The PDK used here is ASAP7 with modified .lib files: the timing, capacitance and power values were changed, while the .lef, .gds and wire RC files are unchanged. All results below are for the modified .lib, and differ from what the original PDK gives.

==> src/rtl/vcpu32_rf_pkg.sv <==
// Shared types and limits for the parametrised VCPU-32 register file.
// Contents:
//   WORD_LENGTH  default register width (left untouched if already defined)
//   rf_state_t   clear-sweep state (RF_INIT while zeroing, RF_READY afterwards)
//   RF_MAX_RD    largest supported number of read ports
//   RF_MAX_WR    largest supported number of write ports
`ifndef WORD_LENGTH
`define WORD_LENGTH 32
`endif

package vcpu32_rf_pkg;

  typedef enum logic [0:0] {
    RF_INIT  = 1'b0,
    RF_READY = 1'b1
  } rf_state_t;

  localparam int RF_MAX_RD = 4;
  localparam int RF_MAX_WR = 2;

endpackage

==> src/rtl/register_file_read_port.sv <==
// One combinational read port of the register file.
// It selects between zero, a forwarded same-cycle write, and the stored word.
// Ports:
//   ready    array initialised; when low the port reads zero
//   addr     read address
//   wr_en    per-write-port enables, already qualified (READY state, not dropped)
//   wr_addr  packed write addresses, port p at [p*AW +: AW]
//   wr_data  packed write data, port p at [p*WIDTH +: WIDTH]
//   stored   array word currently held at addr
//   data     read result
module register_file_read_port
  import vcpu32_rf_pkg::*;
#(
  parameter int AW       = 4,
  parameter int WIDTH    = 32,
  parameter int NUM_WR   = 2,
  parameter int BYPASS   = 1,
  parameter int ZERO_REG = 1
) (
  input  logic                    ready,
  input  logic [AW-1:0]           addr,
  input  logic [NUM_WR-1:0]       wr_en,
  input  logic [NUM_WR*AW-1:0]    wr_addr,
  input  logic [NUM_WR*WIDTH-1:0] wr_data,
  input  logic [WIDTH-1:0]        stored,
  output logic [WIDTH-1:0]        data
);

  logic [WIDTH-1:0] mux_s;

  // Read mux: zero while not ready or for r0, otherwise bypass or stored word.
  always_comb begin
    mux_s = stored;
    if (!ready) begin
      mux_s = '0;
    end else if ((ZERO_REG != 0) && (addr == '0)) begin
      mux_s = '0;
    end else if (BYPASS != 0) begin
      // Walk from the highest port down so port 0 is applied last and wins.
      for (int p = NUM_WR - 1; p >= 0; p--) begin
        if (wr_en[p] && (wr_addr[p*AW +: AW] == addr)) begin
          mux_s = wr_data[p*WIDTH +: WIDTH];
        end else begin
          mux_s = mux_s;
        end
      end
    end else begin
      mux_s = stored;
    end
  end

  assign data = mux_s;

endmodule

==> src/rtl/register_file_nr_nw.sv <==
// Parametrised N-read / N-write register file for the VCPU-32 pipeline.
// The array has no reset of its own: after rst or a clear request a sweep
// writes zero to one entry per cycle, and 'ready' rises once every entry
// has been cleared. This keeps the storage mappable onto FPGA RAM.
// Ports:
//   clk          clock, all state updates on the rising edge
//   rst          asynchronous active-high reset
//   clear        request a full clear sweep
//   ready        array initialised; reads and writes honoured
//   readAddr     packed read addresses, port k at [k*AW +: AW]
//   readData     packed read data, port k at [k*WIDTH +: WIDTH]
//   writeEnable  per-port write enable
//   writeAddr    packed write addresses
//   writeData    packed write data
//   wrConflict   registered: both write ports hit one address last cycle
`ifndef WORD_LENGTH
`define WORD_LENGTH 32
`endif

module register_file_nr_nw
  import vcpu32_rf_pkg::*;
#(
  parameter  int SIZE     = 16,
  parameter  int WIDTH    = `WORD_LENGTH,
  parameter  int NUM_RD   = 3,
  parameter  int NUM_WR   = 2,
  parameter  int BYPASS   = 1,
  parameter  int ZERO_REG = 1,
  localparam int AW       = $clog2(SIZE)
) (
  input  logic                    clk,
  input  logic                    rst,
  input  logic                    clear,
  output logic                    ready,
  input  logic [NUM_RD*AW-1:0]    readAddr,
  output logic [NUM_RD*WIDTH-1:0] readData,
  input  logic [NUM_WR-1:0]       writeEnable,
  input  logic [NUM_WR*AW-1:0]    writeAddr,
  input  logic [NUM_WR*WIDTH-1:0] writeData,
  output logic                    wrConflict
);

  if ((NUM_RD < 1) || (NUM_RD > RF_MAX_RD)) begin : g_bad_num_rd
    $error("register_file_nr_nw: NUM_RD out of range");
  end
  if ((NUM_WR < 1) || (NUM_WR > RF_MAX_WR)) begin : g_bad_num_wr
    $error("register_file_nr_nw: NUM_WR out of range");
  end

  rf_state_t         state_r;
  logic [AW-1:0]     clr_ptr_r;
  logic              ready_r;
  logic              wr_conflict_r;
  logic [WIDTH-1:0]  mem_r [SIZE];
  logic [NUM_WR-1:0] wr_en_s;
  logic              conflict_s;

  assign ready      = ready_r;
  assign wrConflict = wr_conflict_r;

  // Qualified write enables: only in READY, and r0 writes dropped when hardwired.
  always_comb begin
    wr_en_s = '0;
    for (int p = 0; p < NUM_WR; p++) begin
      if (state_r != RF_READY) begin
        wr_en_s[p] = 1'b0;
      end else if ((ZERO_REG != 0) && (writeAddr[p*AW +: AW] == '0)) begin
        wr_en_s[p] = 1'b0;
      end else begin
        wr_en_s[p] = writeEnable[p];
      end
    end
  end

  // Conflict uses the raw enables, so a clash on r0 is still reported.
  if (NUM_WR >= 2) begin : g_conflict
    assign conflict_s = writeEnable[0] & writeEnable[1] &
                        (writeAddr[0 +: AW] == writeAddr[AW +: AW]);
  end else begin : g_no_conflict
    assign conflict_s = 1'b0;
  end

  // Sweep FSM: clear pointer, ready flag and registered conflict pulse.
  always_ff @(posedge clk or posedge rst) begin
    if (rst) begin
      state_r       <= RF_INIT;
      clr_ptr_r     <= '0;
      ready_r       <= 1'b0;
      wr_conflict_r <= 1'b0;
    end else begin
      case (state_r)
        RF_INIT: begin
          wr_conflict_r <= 1'b0;
          if (clear) begin
            clr_ptr_r <= '0;
          end else if (clr_ptr_r == AW'(SIZE - 1)) begin
            clr_ptr_r <= '0;
            state_r   <= RF_READY;
            ready_r   <= 1'b1;
          end else begin
            clr_ptr_r <= clr_ptr_r + AW'(1);
          end
        end
        RF_READY: begin
          wr_conflict_r <= conflict_s;
          if (clear) begin
            state_r   <= RF_INIT;
            clr_ptr_r <= '0;
            ready_r   <= 1'b0;
          end else begin
            clr_ptr_r <= '0;
          end
        end
        default: begin
          state_r       <= RF_INIT;
          clr_ptr_r     <= '0;
          ready_r       <= 1'b0;
          wr_conflict_r <= 1'b0;
        end
      endcase
    end
  end

  // Array update: sweep zero in INIT, otherwise port writes with port 0 last so it wins.
  always_ff @(posedge clk) begin
    if (state_r == RF_INIT) begin
      mem_r[clr_ptr_r] <= '0;
    end else begin
      for (int p = NUM_WR - 1; p >= 0; p--) begin
        if (wr_en_s[p]) begin
          mem_r[writeAddr[p*AW +: AW]] <= writeData[p*WIDTH +: WIDTH];
        end
      end
    end
  end

  for (genvar k = 0; k < NUM_RD; k++) begin : g_rd
    register_file_read_port #(
      .AW       (AW),
      .WIDTH    (WIDTH),
      .NUM_WR   (NUM_WR),
      .BYPASS   (BYPASS),
      .ZERO_REG (ZERO_REG)
    ) u_rd (
      .ready   (ready_r),
      .addr    (readAddr[k*AW +: AW]),
      .wr_en   (wr_en_s),
      .wr_addr (writeAddr),
      .wr_data (writeData),
      .stored  (mem_r[readAddr[k*AW +: AW]]),
      .data    (readData[k*WIDTH +: WIDTH])
    );
  end

endmodule

==> config.mk <==
export PLATFORM = asap7
export DESIGN_NAME = register_file_nr_nw
export DESIGN_NICKNAME = d
export VERILOG_FILES = /design/src/rtl/vcpu32_rf_pkg.sv /design/src/rtl/register_file_read_port.sv /design/src/rtl/register_file_nr_nw.sv
export SDC_FILE = /design/constraint.sdc
export NUM_CORES = 2
export LEC_CHECK = 0
export BUFFER_PORTS_ARGS = -buffer_cell BUFx2_ASAP7_75t_R
export CAP_MARGIN = 25
export CORE_UTILIZATION = 30
export CORNER = TC
export DETAILED_ROUTE_END_ITERATION = 8
export MAX_ROUTING_LAYER = M5
export PLACE_DENSITY = 0.52
export SLEW_MARGIN = 5
export SYNTH_ARGS = -nofsm -noshare
export SYNTH_HDL_FRONTEND = slang
export SYNTH_SLANG_ARGS = --single-unit
export TC_NLDM_LIB_FILES = /design/modified/asap7sc7p5t_AO_RVT_TT_nldm_211120.lib /design/modified/asap7sc7p5t_INVBUF_RVT_TT_nldm_220122.lib /design/modified/asap7sc7p5t_OA_RVT_TT_nldm_211120.lib /design/modified/asap7sc7p5t_SIMPLE_RVT_TT_nldm_211120.lib /design/modified/asap7sc7p5t_SEQ_RVT_TT_nldm_220123.lib
==> constraint.sdc <==
# times in ps, capacitances in fF
create_clock -name clk -period 330 [get_ports clk]
set_clock_uncertainty 15 [all_clocks]
set_input_delay 16.5 -clock clk [delete_from_list [all_inputs] [get_ports clk]]
set_output_delay 16.5 -clock clk [all_outputs]
set_load 3 [all_outputs]
==> asap7_excerpts/config.mk <==
# Excerpt of asap7/config.mk
# A value set with ?= is a default, which the design's own settings replace.
export DONT_USE_CELLS          = *x1p*_ASAP7* *xp*_ASAP7*
export DONT_USE_CELLS          += SDF* ICG*
export IO_PLACER_H             ?= M4
export IO_PLACER_V             ?= M5
export MIN_ROUTING_LAYER       ?= M2
export MIN_CLK_ROUTING_LAYER   ?= M4
export MAX_ROUTING_LAYER       ?= M7
==> asap7_excerpts/tech.lef <==
# Excerpt of asap7/lef/asap7_tech_1x_201209.lef
LAYER M1
  TYPE ROUTING ;
  DIRECTION VERTICAL ;
  PITCH 0.036 ;
  WIDTH 0.018 ;
END M1
LAYER M2
  TYPE ROUTING ;
  DIRECTION HORIZONTAL ;
  WIDTH 0.018 ;
  PITCH 0.045 0.036 ;
END M2
LAYER M3
  TYPE ROUTING ;
  DIRECTION VERTICAL ;
  PITCH 0.036 ;
  WIDTH 0.018 ;
END M3
LAYER M4
  TYPE ROUTING ;
  DIRECTION HORIZONTAL ;
  PITCH 0.048 ;
  WIDTH 0.024 ;
END M4
LAYER M5
  TYPE ROUTING ;
  DIRECTION VERTICAL ;
  PITCH 0.048 ;
  WIDTH 0.024 ;
END M5
LAYER M6
  TYPE ROUTING ;
  DIRECTION HORIZONTAL ;
  PITCH 0.064 ;
  WIDTH 0.032 ;
END M6
LAYER M7
  TYPE ROUTING ;
  DIRECTION VERTICAL ;
  PITCH 0.064 ;
  WIDTH 0.032 ;
  TYPE ROUTING ;
  DIRECTION VERTICAL ;
END M7
# Excerpt of asap7/lef/asap7sc7p5t_28_R_1x_220121a.lef
SITE asap7sc7p5t
  CLASS CORE ;
  SIZE 0.054 BY 0.270 ;
END asap7sc7p5t
==> asap7_excerpts/setRC.tcl <==
# Excerpt of asap7/setRC.tcl
# Resistance in kohm and capacitance in fF, per um of wire. Final timing uses extracted values instead.
set_layer_rc -layer M2 -resistance 4.62311E-02 -capacitance 1.84542E-01
set_layer_rc -layer M3 -resistance 3.63251E-02 -capacitance 1.53955E-01
set_layer_rc -layer M4 -resistance 2.03083E-02 -capacitance 1.89434E-01
set_layer_rc -layer M5 -resistance 1.93005E-02 -capacitance 1.71593E-01
set_layer_rc -layer M6 -resistance 1.18619E-02 -capacitance 1.76146E-01
set_layer_rc -layer M7 -resistance 1.25311E-02 -capacitance 1.47030E-01
set_wire_rc -signal -resistance 3.23151E-02 -capacitance 1.73323E-01
set_wire_rc -clock -resistance 5.13971E-02 -capacitance 1.44549E-01
==> asap7_excerpts/modified/cells.lib <==
/* modified .lib: these are not the original PDK's values */
/* Excerpt of the modified library that the flow read. Cells: for some kinds of gate, the type with
   the most total area after synthesis. It also covers part of the worst setup path after synthesis.
   Delay tables are given for some arcs of that path, cut to the rows and columns near its slews and
   loads. The other tables are samples, cut to their first index points. Units and nominal
   conditions, the same in each file, are given once. Everything else is left out. */
/* /design/modified/asap7sc7p5t_AO_RVT_TT_nldm_211120.lib (modified) */
library (asap7sc7p5t_AO_RVT_TT_nldm_211120) {
  delay_model : table_lookup;
  capacitive_load_unit (1,ff);
  leakage_power_unit : "1pW";
  time_unit : "1ps";
  voltage_unit : "1V";
  nom_voltage : 0.7;
  lu_table_template (delay_template_7x7_x1) {
    variable_1 : input_net_transition;
    variable_2 : total_output_net_capacitance;
  }
  power_lut_template (power_template_7x7_x1) {
    variable_1 : input_transition_time;
    variable_2 : total_output_net_capacitance;
  }
  cell (AO21x1_ASAP7_75t_R) {
    area : 0.08748;
    leakage_power () {
      value : 173.506;
    }
    pin (Y) {
      direction : output;
      function : "(A1 * A2) + (B)";
      timing () {
        related_pin : "A2";
        timing_sense : positive_unate;
        timing_type : combinational;
        cell_rise (delay_template_7x7_x1) {
          index_1 ("5, 10, 20");
          index_2 ("0.72, 1.44");
          values ( \
            "13.107, 15.682", \
            "14.2968, 16.8666", \
            "16.554, 19.1144" \
          );
        }
      }
      internal_power () {
        related_pin : "B";
        when : "(!A1 * !A2)";
        rise_power (power_template_7x7_x1) {
          index_1 ("5, 10, 20");
          index_2 ("0.72, 1.44, 2.88");
          values ( \
            "0.0859112, 0.0893571, 0.0921783", \
            "0.0823752, 0.0856264, 0.0885513", \
            "0.0789106, 0.0816507, 0.0853417" \
          );
        }
      }
    }
    pin (A1) {
      direction : input;
      capacitance : 0.472621;
    }
    pin (A2) {
      direction : input;
      capacitance : 0.484517;
    }
    pin (B) {
      direction : input;
      capacitance : 0.485126;
    }
  }
}
/* /design/modified/asap7sc7p5t_INVBUF_RVT_TT_nldm_220122.lib (modified) */
library (asap7sc7p5t_INVBUF_RVT_TT_nldm_211120) {
  lu_table_template (delay_template_7x7_x1) {
    variable_1 : input_net_transition;
    variable_2 : total_output_net_capacitance;
  }
  cell (BUFx2_ASAP7_75t_R) {
    area : 0.0729;
    leakage_power () {
      value : 160.983;
    }
    pin (Y) {
      direction : output;
      function : "A";
      timing () {
        related_pin : "A";
        timing_sense : positive_unate;
        timing_type : combinational;
        cell_rise (delay_template_7x7_x1) {
          index_1 ("10, 20, 40");
          index_2 ("2.88, 5.76, 11.52");
          values ( \
            "15.7785, 20.1504, 28.3208", \
            "18.1156, 22.3899, 30.5583", \
            "22.0384, 26.3573, 34.5606" \
          );
        }
      }
    }
    pin (A) {
      direction : input;
      capacitance : 0.566336;
    }
  }
  cell (INVx1_ASAP7_75t_R) {
    area : 0.04374;
    leakage_power () {
      value : 57.2979;
    }
    pin (Y) {
      direction : output;
      function : "!A";
      timing () {
        related_pin : "A";
        timing_sense : negative_unate;
        timing_type : combinational;
        cell_rise (delay_template_7x7_x1) {
          index_1 ("20, 40");
          index_2 ("0.72, 1.44, 2.88");
          values ( \
            "13.9118, 18.3223, 25.3975", \
            "18.8279, 24.8383, 33.8833" \
          );
        }
      }
    }
    pin (A) {
      direction : input;
      capacitance : 0.60133;
    }
  }
}
/* /design/modified/asap7sc7p5t_OA_RVT_TT_nldm_211120.lib (modified) */
library (asap7sc7p5t_OA_RVT_TT_nldm_211120) {
  lu_table_template (delay_template_7x7_x1) {
    variable_1 : input_net_transition;
    variable_2 : total_output_net_capacitance;
  }
  power_lut_template (power_template_7x7_x1) {
    variable_1 : input_transition_time;
    variable_2 : total_output_net_capacitance;
  }
  cell (OA211x2_ASAP7_75t_R) {
    area : 0.11664;
    leakage_power () {
      value : 147.355;
    }
    pin (Y) {
      direction : output;
      function : "(A1 * B * C) + (A2 * B * C)";
      timing () {
        related_pin : "A1";
        timing_sense : positive_unate;
        timing_type : combinational;
        cell_rise (delay_template_7x7_x1) {
          index_1 ("5, 10, 20");
          index_2 ("1.44, 2.88");
          values ( \
            "17.453, 20.2305", \
            "18.3877, 21.1688", \
            "20.4411, 23.2121" \
          );
        }
      }
      internal_power () {
        related_pin : "C";
        when : "(!A1 * A2 * B)";
        rise_power (power_template_7x7_x1) {
          index_1 ("5, 10, 20");
          index_2 ("1.44, 2.88, 5.76");
          values ( \
            "0.169679, 0.175253, 0.182374", \
            "0.167902, 0.173601, 0.181211", \
            "0.166636, 0.171898, 0.179051" \
          );
        }
      }
    }
    pin (A1) {
      direction : input;
      capacitance : 0.37095;
    }
    pin (A2) {
      direction : input;
      capacitance : 0.39285;
    }
    pin (B) {
      direction : input;
      capacitance : 0.299297;
    }
    pin (C) {
      direction : input;
      capacitance : 0.307385;
    }
  }
}
/* /design/modified/asap7sc7p5t_SIMPLE_RVT_TT_nldm_211120.lib (modified) */
library (asap7sc7p5t_SIMPLE_RVT_TT_nldm_211120) {
  lu_table_template (delay_template_7x7_x1) {
    variable_1 : input_net_transition;
    variable_2 : total_output_net_capacitance;
  }
  cell (AND2x2_ASAP7_75t_R) {
    area : 0.08748;
    pin (Y) {
      direction : output;
      function : "(A * B)";
      timing () {
        related_pin : "A";
        timing_sense : positive_unate;
        timing_type : combinational;
        cell_rise (delay_template_7x7_x1) {
          index_1 ("20, 40");
          index_2 ("1.44, 2.88");
          values ( \
            "27.5792, 31.8645", \
            "32.1402, 36.4972" \
          );
        }
      }
    }
    pin (A) {
      direction : input;
      capacitance : 0.391494;
    }
    pin (B) {
      direction : input;
      capacitance : 0.426321;
    }
  }
  cell (AND3x1_ASAP7_75t_R) {
    area : 0.08748;
    leakage_power () {
      value : 166.254;
    }
    pin (Y) {
      direction : output;
      function : "(A * B * C)";
    }
    pin (A) {
      direction : input;
      capacitance : 0.477702;
    }
    pin (B) {
      direction : input;
      capacitance : 0.447942;
    }
    pin (C) {
      direction : input;
      capacitance : 0.447355;
    }
  }
  cell (AND5x1_ASAP7_75t_R) {
    area : 0.11664;
    pin (Y) {
      direction : output;
      function : "(A * B * C * D * E)";
      timing () {
        related_pin : "E";
        timing_sense : positive_unate;
        timing_type : combinational;
        cell_rise (delay_template_7x7_x1) {
          index_1 ("10, 20");
          index_2 ("5.76, 11.52");
          values ( \
            "73.3241, 101.34", \
            "75.218, 103.225" \
          );
        }
      }
    }
    pin (A) {
      direction : input;
      capacitance : 0.417518;
    }
    pin (B) {
      direction : input;
      capacitance : 0.378806;
    }
    pin (C) {
      direction : input;
      capacitance : 0.378055;
    }
    pin (D) {
      direction : input;
      capacitance : 0.37922;
    }
    pin (E) {
      direction : input;
      capacitance : 0.409069;
    }
  }
  cell (NAND2x1_ASAP7_75t_R) {
    area : 0.08748;
    leakage_power () {
      value : 97.622;
    }
    pin (Y) {
      direction : output;
      function : "(!A) + (!B)";
      timing () {
        related_pin : "A";
        timing_sense : negative_unate;
        timing_type : combinational;
        cell_rise (delay_template_7x7_x1) {
          index_1 ("5, 10, 20");
          index_2 ("0.72, 1.44");
          values ( \
            "12.3487, 15.8761", \
            "14.3901, 18.0333", \
            "18.7433, 22.3179" \
          );
        }
      }
    }
    pin (A) {
      direction : input;
      capacitance : 0.891165;
    }
    pin (B) {
      direction : input;
      capacitance : 0.891298;
    }
  }
  cell (NOR2x1_ASAP7_75t_R) {
    area : 0.08748;
    leakage_power () {
      value : 93.5516;
    }
    pin (Y) {
      direction : output;
      function : "(!A * !B)";
      timing () {
        related_pin : "A";
        timing_sense : negative_unate;
        timing_type : combinational;
        cell_rise (delay_template_7x7_x1) {
          index_1 ("5, 10, 20");
          index_2 ("0.72, 1.44, 2.88");
          values ( \
            "8.45149, 11.0064, 16.0395", \
            "9.82071, 12.3957, 17.455", \
            "11.9946, 14.86, 19.9464" \
          );
        }
      }
    }
    pin (A) {
      direction : input;
      capacitance : 0.710966;
    }
    pin (B) {
      direction : input;
      capacitance : 0.722198;
    }
  }
  cell (OR3x1_ASAP7_75t_R) {
    area : 0.08748;
    leakage_power () {
      value : 133.362;
    }
    pin (Y) {
      direction : output;
      function : "(A) + (B) + (C)";
      timing () {
        related_pin : "A";
        timing_sense : positive_unate;
        timing_type : combinational;
        cell_rise (delay_template_7x7_x1) {
          index_1 ("5, 10");
          index_2 ("0.72, 1.44, 2.88");
          values ( \
            "13.9699, 17.1832, 23.2897", \
            "15.7294, 18.9366, 25.0528" \
          );
        }
      }
    }
    pin (A) {
      direction : input;
      capacitance : 0.514613;
    }
    pin (B) {
      direction : input;
      capacitance : 0.481164;
    }
    pin (C) {
      direction : input;
      capacitance : 0.481413;
    }
  }
  cell (TIEHIx1_ASAP7_75t_R) {
    area : 0.04374;
    leakage_power () {
      value : 1.76243;
    }
    pin (H) {
      direction : output;
      function : "1";
    }
  }
  cell (XOR2x2_ASAP7_75t_R) {
    area : 0.16038;
    leakage_power () {
      value : 275.189;
    }
    pin (Y) {
      direction : output;
      function : "(A * !B) + (!A * B)";
      timing () {
        related_pin : "A";
        timing_sense : positive_unate;
        timing_type : combinational;
        when : "!B";
        cell_rise (delay_template_7x7_x1) {
          index_1 ("5, 10, 20");
          index_2 ("1.44, 2.88, 5.76");
          values ( \
            "19.4857, 22.7904, 28.4541", \
            "20.5062, 23.8086, 29.4722", \
            "22.3982, 25.6853, 31.3291" \
          );
        }
      }
    }
    pin (A) {
      direction : input;
      capacitance : 0.782711;
    }
    pin (B) {
      direction : input;
      capacitance : 0.826226;
    }
  }
}
/* /design/modified/asap7sc7p5t_SEQ_RVT_TT_nldm_220123.lib (modified) */
library (asap7sc7p5t_SEQ_RVT_TT_nldm_220123) {
  lu_table_template (delay_template_7x7) {
    variable_1 : input_net_transition;
    variable_2 : total_output_net_capacitance;
  }
  power_lut_template (passive_power_template_7x1) {
    variable_1 : input_transition_time;
  }
  cell (DFFASRHQNx1_ASAP7_75t_R) {
    area : 0.37908;
    pin (QN) {
      direction : output;
      function : "IQN";
      timing () {
        related_pin : "CLK";
        timing_sense : non_unate;
        timing_type : rising_edge;
        cell_fall (delay_template_7x7) {
          index_1 ("5, 10, 20");
          index_2 ("1.44, 2.88");
          values ( \
            "65.109, 75.282", \
            "67.0408, 77.2188", \
            "70.8029, 80.9829" \
          );
        }
      }
    }
    pin (CLK) {
      direction : input;
      capacitance : 0.449012;
    }
    pin (D) {
      direction : input;
      capacitance : 0.544829;
    }
    pin (RESETN) {
      direction : input;
      capacitance : 0.717596;
    }
    pin (SETN) {
      direction : input;
      capacitance : 1.04707;
    }
    ff (IQN,IQNN) {
      clear : "!SETN";
      clocked_on : "CLK";
      next_state : "!D";
      preset : "!RESETN";
    }
  }
  cell (DFFHQNx1_ASAP7_75t_R) {
    area : 0.2916;
    leakage_power () {
      value : 300.955;
    }
    pin (QN) {
      direction : output;
      function : "IQN";
    }
    pin (CLK) {
      direction : input;
      capacitance : 0.460494;
      internal_power () {
        when : "(!D * !QN)";
        fall_power (passive_power_template_7x1) {
          index_1 ("5, 10");
          values ( \
            "0.579575, 0.576109" \
          );
        }
      }
    }
    pin (D) {
      direction : input;
      capacitance : 0.542057;
    }
    ff (IQN,IQNN) {
      clocked_on : "CLK";
      next_state : "!D";
    }
  }
}
# results with the modified .lib
; ---- Yosys cells after proc, flatten, opt, wreduce, memory -nomap -nowiden
; Memory sizes are Yosys's and may differ from the RTL's.
; Index checks and enable logic that the tools add are counted.
[word_totals]
register_bits = 7
ramBits = 512
input_bits = 89
elab_cells = 71
mem_count = 1
[op_classes]
n_addsub = 1
n_eq_ne = 11
mux = 38
bitwise = 3
n_reduce_logical = 13
[mem_list]
columns = name, depth, width, read_ports, rd_clocked_by_memory_dff, wr, line_no
row1 = mem_r, 16, 32, 3, 0, 2, register_file_nr_nw.sv:54  ; logic [WIDTH-1:0] mem_r [SIZE];
[op_table]
columns = cell, count
row1 = two-way mux 32 bit, 13
row2 = OR reduction 32 bit, 1
row3 = equality test 4 bit, 7
row4 = zero test 4 bit, 5
row5 = two-way mux 1 bit, 18
row6 = two-way mux 4 bit, 3
row7 = one-hot mux 4 bit (2 select lines), 1
row8 = logical AND 1 bit, 6
row9 = inequality test 2 bit (second input constant), 3
row10 = one-hot mux 1 bit (2 select lines), 3
row11 = adder 4 x 1 -> 4 bit (second input constant), 1
row12 = equality test 4 bit (second input constant), 1
row13 = AND reduction 3 bit, 1
row14 = bitwise AND 1 bit, 2
row15 = inverter 1 bit, 1

; ---- Depth between registers and ports, before layout
[depth]
ltp_word = 8
depth_mapped = 9

; ---- Cells and area by module
; From an unflattened synthesis, not the netlist that was laid out.
[hier_totals]
cells_unflattened = 6502
area_unflattened_um2 = 695.641
[modules_own_cells]
columns = module, instances, cells_each, area_per_inst_um2
row1 = register_file_nr_nw, 1, 5998, 636.679
row2 = register_file_read_port, 3, 168, 19.654

; ---- Worst setup path before layout
; Ideal clock, no wire load.
[synth_path]
path_kind = register -> register
startpoint = register state_r
endpoint = memory mem_r[15][10]
setup_time_ps = 17.5
arrival_ps = 264.5
slack_ps = 32.9
path_stages_with_launch = 8
path_cell_list = DFFASRHQNx1 -> INVx1 -> BUFx2 -> AND2x2 -> AND5x1 -> BUFx2 -> AO21x1 -> AO21x1
[synth_rtl]
columns = element, line_no
row1 = from (decl), register_file_nr_nw.sv:50  ; rf_state_t state_r;
row2 = from (signal assigned), register_file_nr_nw.sv:86  ; state_r <= RF_INIT;
row3 = from (signal assigned), register_file_nr_nw.sv:98  ; state_r <= RF_READY;
row4 = from (signal assigned), register_file_nr_nw.sv:107  ; state_r <= RF_INIT;
row5 = to (decl), register_file_nr_nw.sv:54

; ---- Worst setup path after layout
[layout_path]
startpoint = register state_r
endpoint = output port readData[63]
[layout_via]
elab_chain_cells = 6
[layout_rtl]
columns = element, line_no
row1 = two-way mux 1 bit, register_file_nr_nw.sv:65  ; if (state_r != RF_READY) begin
row2 = logical AND 1 bit, register_file_read_port.sv:41  ; if (wr_en[p] && (wr_addr[p*AW +: AW] == addr)) begin
row3 = two-way mux 32 bit, register_file_read_port.sv:41
row4 = two-way mux 32 bit *, register_file_read_port.sv:41
row5 = two-way mux 32 bit *, register_file_read_port.sv:36  ; end else if ((ZERO_REG != 0) && (addr == '0)) begin
row6 = two-way mux 32 bit *, register_file_read_port.sv:34  ; if (!ready) begin
row7 = to (decl), register_file_nr_nw.sv:36  ; output logic [NUM_RD*WIDTH-1:0] readData,
; Every way passes the cells marked *; elsewhere a longest branch is shown, timed or not.

; ---- The excerpt's cells in the synthesized netlist
[synth_cell_usage]
columns = cell, count, total_area_um2
row1 = DFFHQNx1, 512, 149.299
row2 = AO21x1, 1338, 117.048
row3 = OA211x2, 743, 86.664
row4 = AND3x1, 784, 68.584
row5 = BUFx2, 792, 57.737
row6 = AND2x2, 439, 38.404
row7 = NAND2x1, 390, 34.117
row8 = OR3x1, 264, 23.095
row9 = INVx1, 517, 22.614
row10 = XOR2x2, 25, 4.010
row11 = NOR2x1, 40, 3.499
row12 = DFFASRHQNx1, 7, 2.654
row13 = AND5x1, 1, 0.117
row14 = TIEHIx1, 1, 0.044
row15 = types not in the excerpt (24), 494, 69.007
row16 = all cells, 6347, 676.891

; ---- Slew, load and delay along the worst setup path after synthesis
; Ideal clock, no wire load.
[synth_path_start]
path_kind = register -> register
launch_clk_at_ps = 0.0
[synth_path_arcs]
columns = cell, pins, edge_in_out, input_transition_ps, fanout, load_fF, arc_delay_ps
row1 = DFFASRHQNx1, CLK -> QN, rise -> fall, 0.0, 4, 2.17, 68.4
row2 = INVx1, A -> Y, fall -> rise, 37.0, 3, 1.52, 24.4
row3 = BUFx2, A -> Y, rise -> rise, 27.9, 10, 8.04, 27.2
row4 = AND2x2, A -> Y, rise -> rise, 27.6, 5, 2.19, 31.6
row5 = AND5x1, E -> Y, rise -> rise, 18.2, 5, 2.67, 59.8
row6 = BUFx2, A -> Y, rise -> rise, 39.4, 10, 4.85, 24.9
row7 = AO21x1, A2 -> Y, rise -> rise, 18.2, 1, 0.48, 15.3
row8 = AO21x1, A2 -> Y, rise -> rise, 7.2, 1, 0.54, 13.0
[synth_path_end]
arrival_ps = 264.5
required_ps = 297.5
slack_ps = 32.9

# results with the modified .lib
==> results.sh <==
export IMPL_rrSetupSlack_ps=-26
export IMPL_place_congestion=0.713
export IMPL_yosysUniqueCellTypes=38
export IMPL_finalCritPeriodShare_pct=113
export IMPL_routed_wl_um=33000
export IMPL_placed_area_um2=686
export IMPL_ys_seq_area_share_pct=22.4
export IMPL_report_final_slew_viol_count=0
export IMPL_cts_sinks=519
export IMPL_switching_share_pct=34.0
export IMPL_grt_start_max_net_pins=68
export IMPL_ys_top_cells_by_area="DFFHQNx1, AO21x1, OA211x2"
export IMPL_route_detailed_drc=0
export IMPL_hpwlAfterDp_um=20400
export IMPL_cp_common_cell="BUFx6f"
export IMPL_fillers=10704
export IMPL_critPathCaptureType="output pin"
export IMPL_p_leak_nw=1010
export IMPL_avgViaCountPerCell=10.4
export IMPL_synth_warnings=1
export IMPL_hp_start="writeData[50]"
export IMPL_internal_power_mw=2.96
export IMPL_clock_path_buffers=3
export IMPL_grt_pass1_vias=55634
export IMPL_crit_path_start_kind="flop"
export IMPL_die_y_um=49.5
export IMPL_rsz0062_at_grt="true"
export IMPL_crit_fanout=32
export IMPL_whs_path_depth=6
export IMPL_area_delta_synth_final_pct=9.00
export IMPL_start_util_pct=30.2
export IMPL_netlist_area_um2=677
export IMPL_drtIter0Drc=2365
export IMPL_path_class="flop to output pin"
export IMPL_reg2regPathDepth=13
export IMPL_p_switching_mw=1.53
export IMPL_cts_made_buffers=30
export IMPL_relSlewSlack_pct=10.7
export IMPL_rows=175
export IMPL_critical_path_startpoint="state_r$_DFF_PP0_"
export IMPL_use_m4_pct=5.21
export IMPL_drive_above_1_share_pct=35.9
export IMPL_synth_common_cells="AO21x1, BUFx2, AND3x1"
export IMPL_hold_path_class="input pin to flop"
export IMPL_ys_ff_latch=519
export IMPL_num_io_pins=187
export IMPL_worst_pin_slew_ps=286
export IMPL_wl_per_cell_um=4.79
export IMPL_crit_path_max_incr_delay_ps=68
export IMPL_cap_viol_max_count=0
export IMPL_stdcell_area_um2=738
export IMPL_combPwrFrac_pct=25.8
export IMPL_drtAntennaViolNets=0
export IMPL_hold_viol_final=0
export IMPL_yosys_most_used_dff="DFFHQNx1"
export IMPL_fp_coreArea_um2=2240
export IMPL_pwr_share_clk_pct=31.4
export IMPL_vdd_ir_drop_max_mv=5.39
export IMPL_synth_top_area_cell="DFFHQNx1"
export IMPL_overflow=0
export IMPL_path_cells="INVx1, BUFx6f, NAND3x2, BUFx6f, BUFx3, OAI22x1, BUFx6f, OA31x2, BUFx6f"
export IMPL_crit_arrival_ps=341
export IMPL_power_share_sequential_pct=42.8
export IMPL_n_antenna_cell=0
export IMPL_final_setup_viol_count=543
export IMPL_clk_latency_ps=71
export IMPL_busiest_layer="M2"
export IMPL_reg2reg_from="state_r$_DFF_PP0_"
export IMPL_clk_pin_slew_ps=17
export IMPL_numPortBuffers=186
export IMPL_max_freq_mhz=2680
export IMPL_vias=71397
export IMPL_async_flop_share_pct=1.35
export IMPL_h_tree_depth=1
export IMPL_yosysMostFrequentCell="AO21x1"
export IMPL_yosys_area_top_type_share_pct=22.1
export IMPL_cts_tree="done"
export IMPL_final_nets=6517
export IMPL_root_buffer="BUFx16f"
export IMPL_min_to="mem_r[3][18]$_DFFE_PP_"
export IMPL_outcome="complete, but fails checks"
export IMPL_grt_first_pass_wirelength_um=42900
export IMPL_crit_slowest_cell="DFFASRHQNx1"
export IMPL_firstDrtPassIters=6
export IMPL_grt_total_usage_pct=19.6
export IMPL_die_area_um2=2450
export IMPL_power_density_nw_per_um2=6090
export IMPL_grtUsagem3_pct=29.3
export IMPL_failed_checks="negative setup slack"
export IMPL_die_w_um=49.5
export IMPL_setup_slack_ps=-42.6
export IMPL_power_mw=4.49
export IMPL_syn_avg_cell_area_um2=0.107
export IMPL_syn_inst=6347
export IMPL_finalCriticalPeriod_ps=373
export IMPL_m2_usage_pct=36.9
export IMPL_r2r_end="mem_r[11][23]$_DFFE_PP_"
export IMPL_worstPathRequired_ps=299
[sequential cells by signal (all words and copies together) (netlist names)]
register    count
mem_r         512
clr_ptr_r       4
ready           1
state_r         1
wrConflict      1
[power by group through the flow]
stage          clock network [mW]  registers (mW)  logic, mW
2_1_floorplan                   0            1.97      0.740
3_5_place_dp                    0            1.97       1.04
5_1_grt                      1.45            1.92       1.17
3_3_place_gp                    0            1.97       1.04
6_report                     1.41            1.92       1.16
4_1_cts                      1.39            1.93       1.11
[worst max-delay path: cells and delay by family (launching register included)]
family                 cells  cell delay (ps)
buffers and inverters      6              111
DFF                        1               68
AOI/OAI and AO/OA          2               50
and+or+nand+nor            1               11
[stage by stage]
step | setup TNS (ps) | hold slack [ps] | utilization [%] | setup WS [ps] | cells
floorplan | 0 | -6.20 | - | 32.9 | 6353
global placement | 0 | 9.50 | 30.6 | 5.03 | 6530
detailed placement | 0 | 9.43 | 30.6 | 5.05 | 6530
CTS | -4524 | 0.123 | 32.5 | -40.1 | 6845
global route | -12378 | 5.99 | 32.9 | -53.5 | 6889
finish | -8933 | 11.4 | 32.9 | -42.6 | 6889
[how the worst max path moves through the flow]
stage / endpoint / slack (ps) / cells after the start
CTS: readData[56] / -40 / 9
finish: readData[63] / -43 / 9
global route: readData[0] / -53 / 9
floorplan: mem_r[15][10]$_DFFE_PP_ / 33 / 7
global placement: mem_r[12][23]$_DFFE_PP_ / 5 / 8
detailed placement: mem_r[12][22]$_DFFE_PP_ / 5 / 8
[routing by layer]
| metal | part of all wire [%] | routed length (um) |
|---|---|---|
| M6 | 0 | 0 |
| M2 | 35 | 11500 |
| M3 | 45 | 14900 |
| M7 | 0 | 0 |
| M4 | 18 | 5840 |
| M5 | 2.4 | 791 |
[cells by family after synthesis]
group | Yosys count | synth area share, %
compound gates | 2478 | 38.7
simple gates | 1982 | 25.8
buf+inv | 1326 | 12.1
flops | 519 | 22.4
xor+xnor | 41 | 0.971
other cells | 1 | 0.00646
[what timing repair did]
item,in CTS,in global routing
endpoints found under the setup margin,96,568
setup buffers,15,25
pin swaps,26,36
hold endpoints to repair,505,0
gates resized for setup,146,130
hold buffers,241,0
cloned,4,19
[area by class of cell]
| class | count | area (um^2) | share of cell area (%) |
|---|---|---|---|
| multi-input cells | 4501 | 444 | 60.2 |
| flip-flops and latches | 519 | 152 | 20.6 |
| repair buffers | 852 | 89.0 | 12.1 |
| inverters | 517 | 22.9 | 3.10 |
| clock buffers | 45 | 15.2 | 2.06 |
| well taps | 438 | 12.8 | 1.73 |
| clock inverters | 10 | 1.52 | 0.206 |
| tie cells | 7 | 0.306 | 0.0415 |
[cells in the final DEF, fill, tap and decap left out, types with 7 or more instances in the layout]
master       netlist  layout
AO21x2            14      15
OA211x2          743     743
XNOR2x2           16      16
BUFx6f             2     221
DFFASRHQNx1        7       7
OA31x2            33      33
OA21x2            65      65
AND3x1           784     781
NAND2x1          390     386
OR3x1            264     264
XOR2x2            25      25
BUFx8              0      10
AOI22x1          125     125
DFFHQNx1         512     512
BUFx4f             0       8
AND4x1             9       9
OR4x1             19      19
BUFx10             0      11
BUFx3             15     214
AO32x1            52      52
AND2x2           439     433
BUFx12f            0      28
BUFx2            792     368
INVx2              0      10
OAI21x1            9       9
OR2x2             24      24
BUFx24             0      29
AOI221x1          57      57
AOI21x1           18      18
INVx1            517     504
NOR2x1            40      40
AO21x1          1338    1337
TIEHIx1            1       7
OA33x2            12      12
Note: power is estimated with default switching activity, not from simulation.
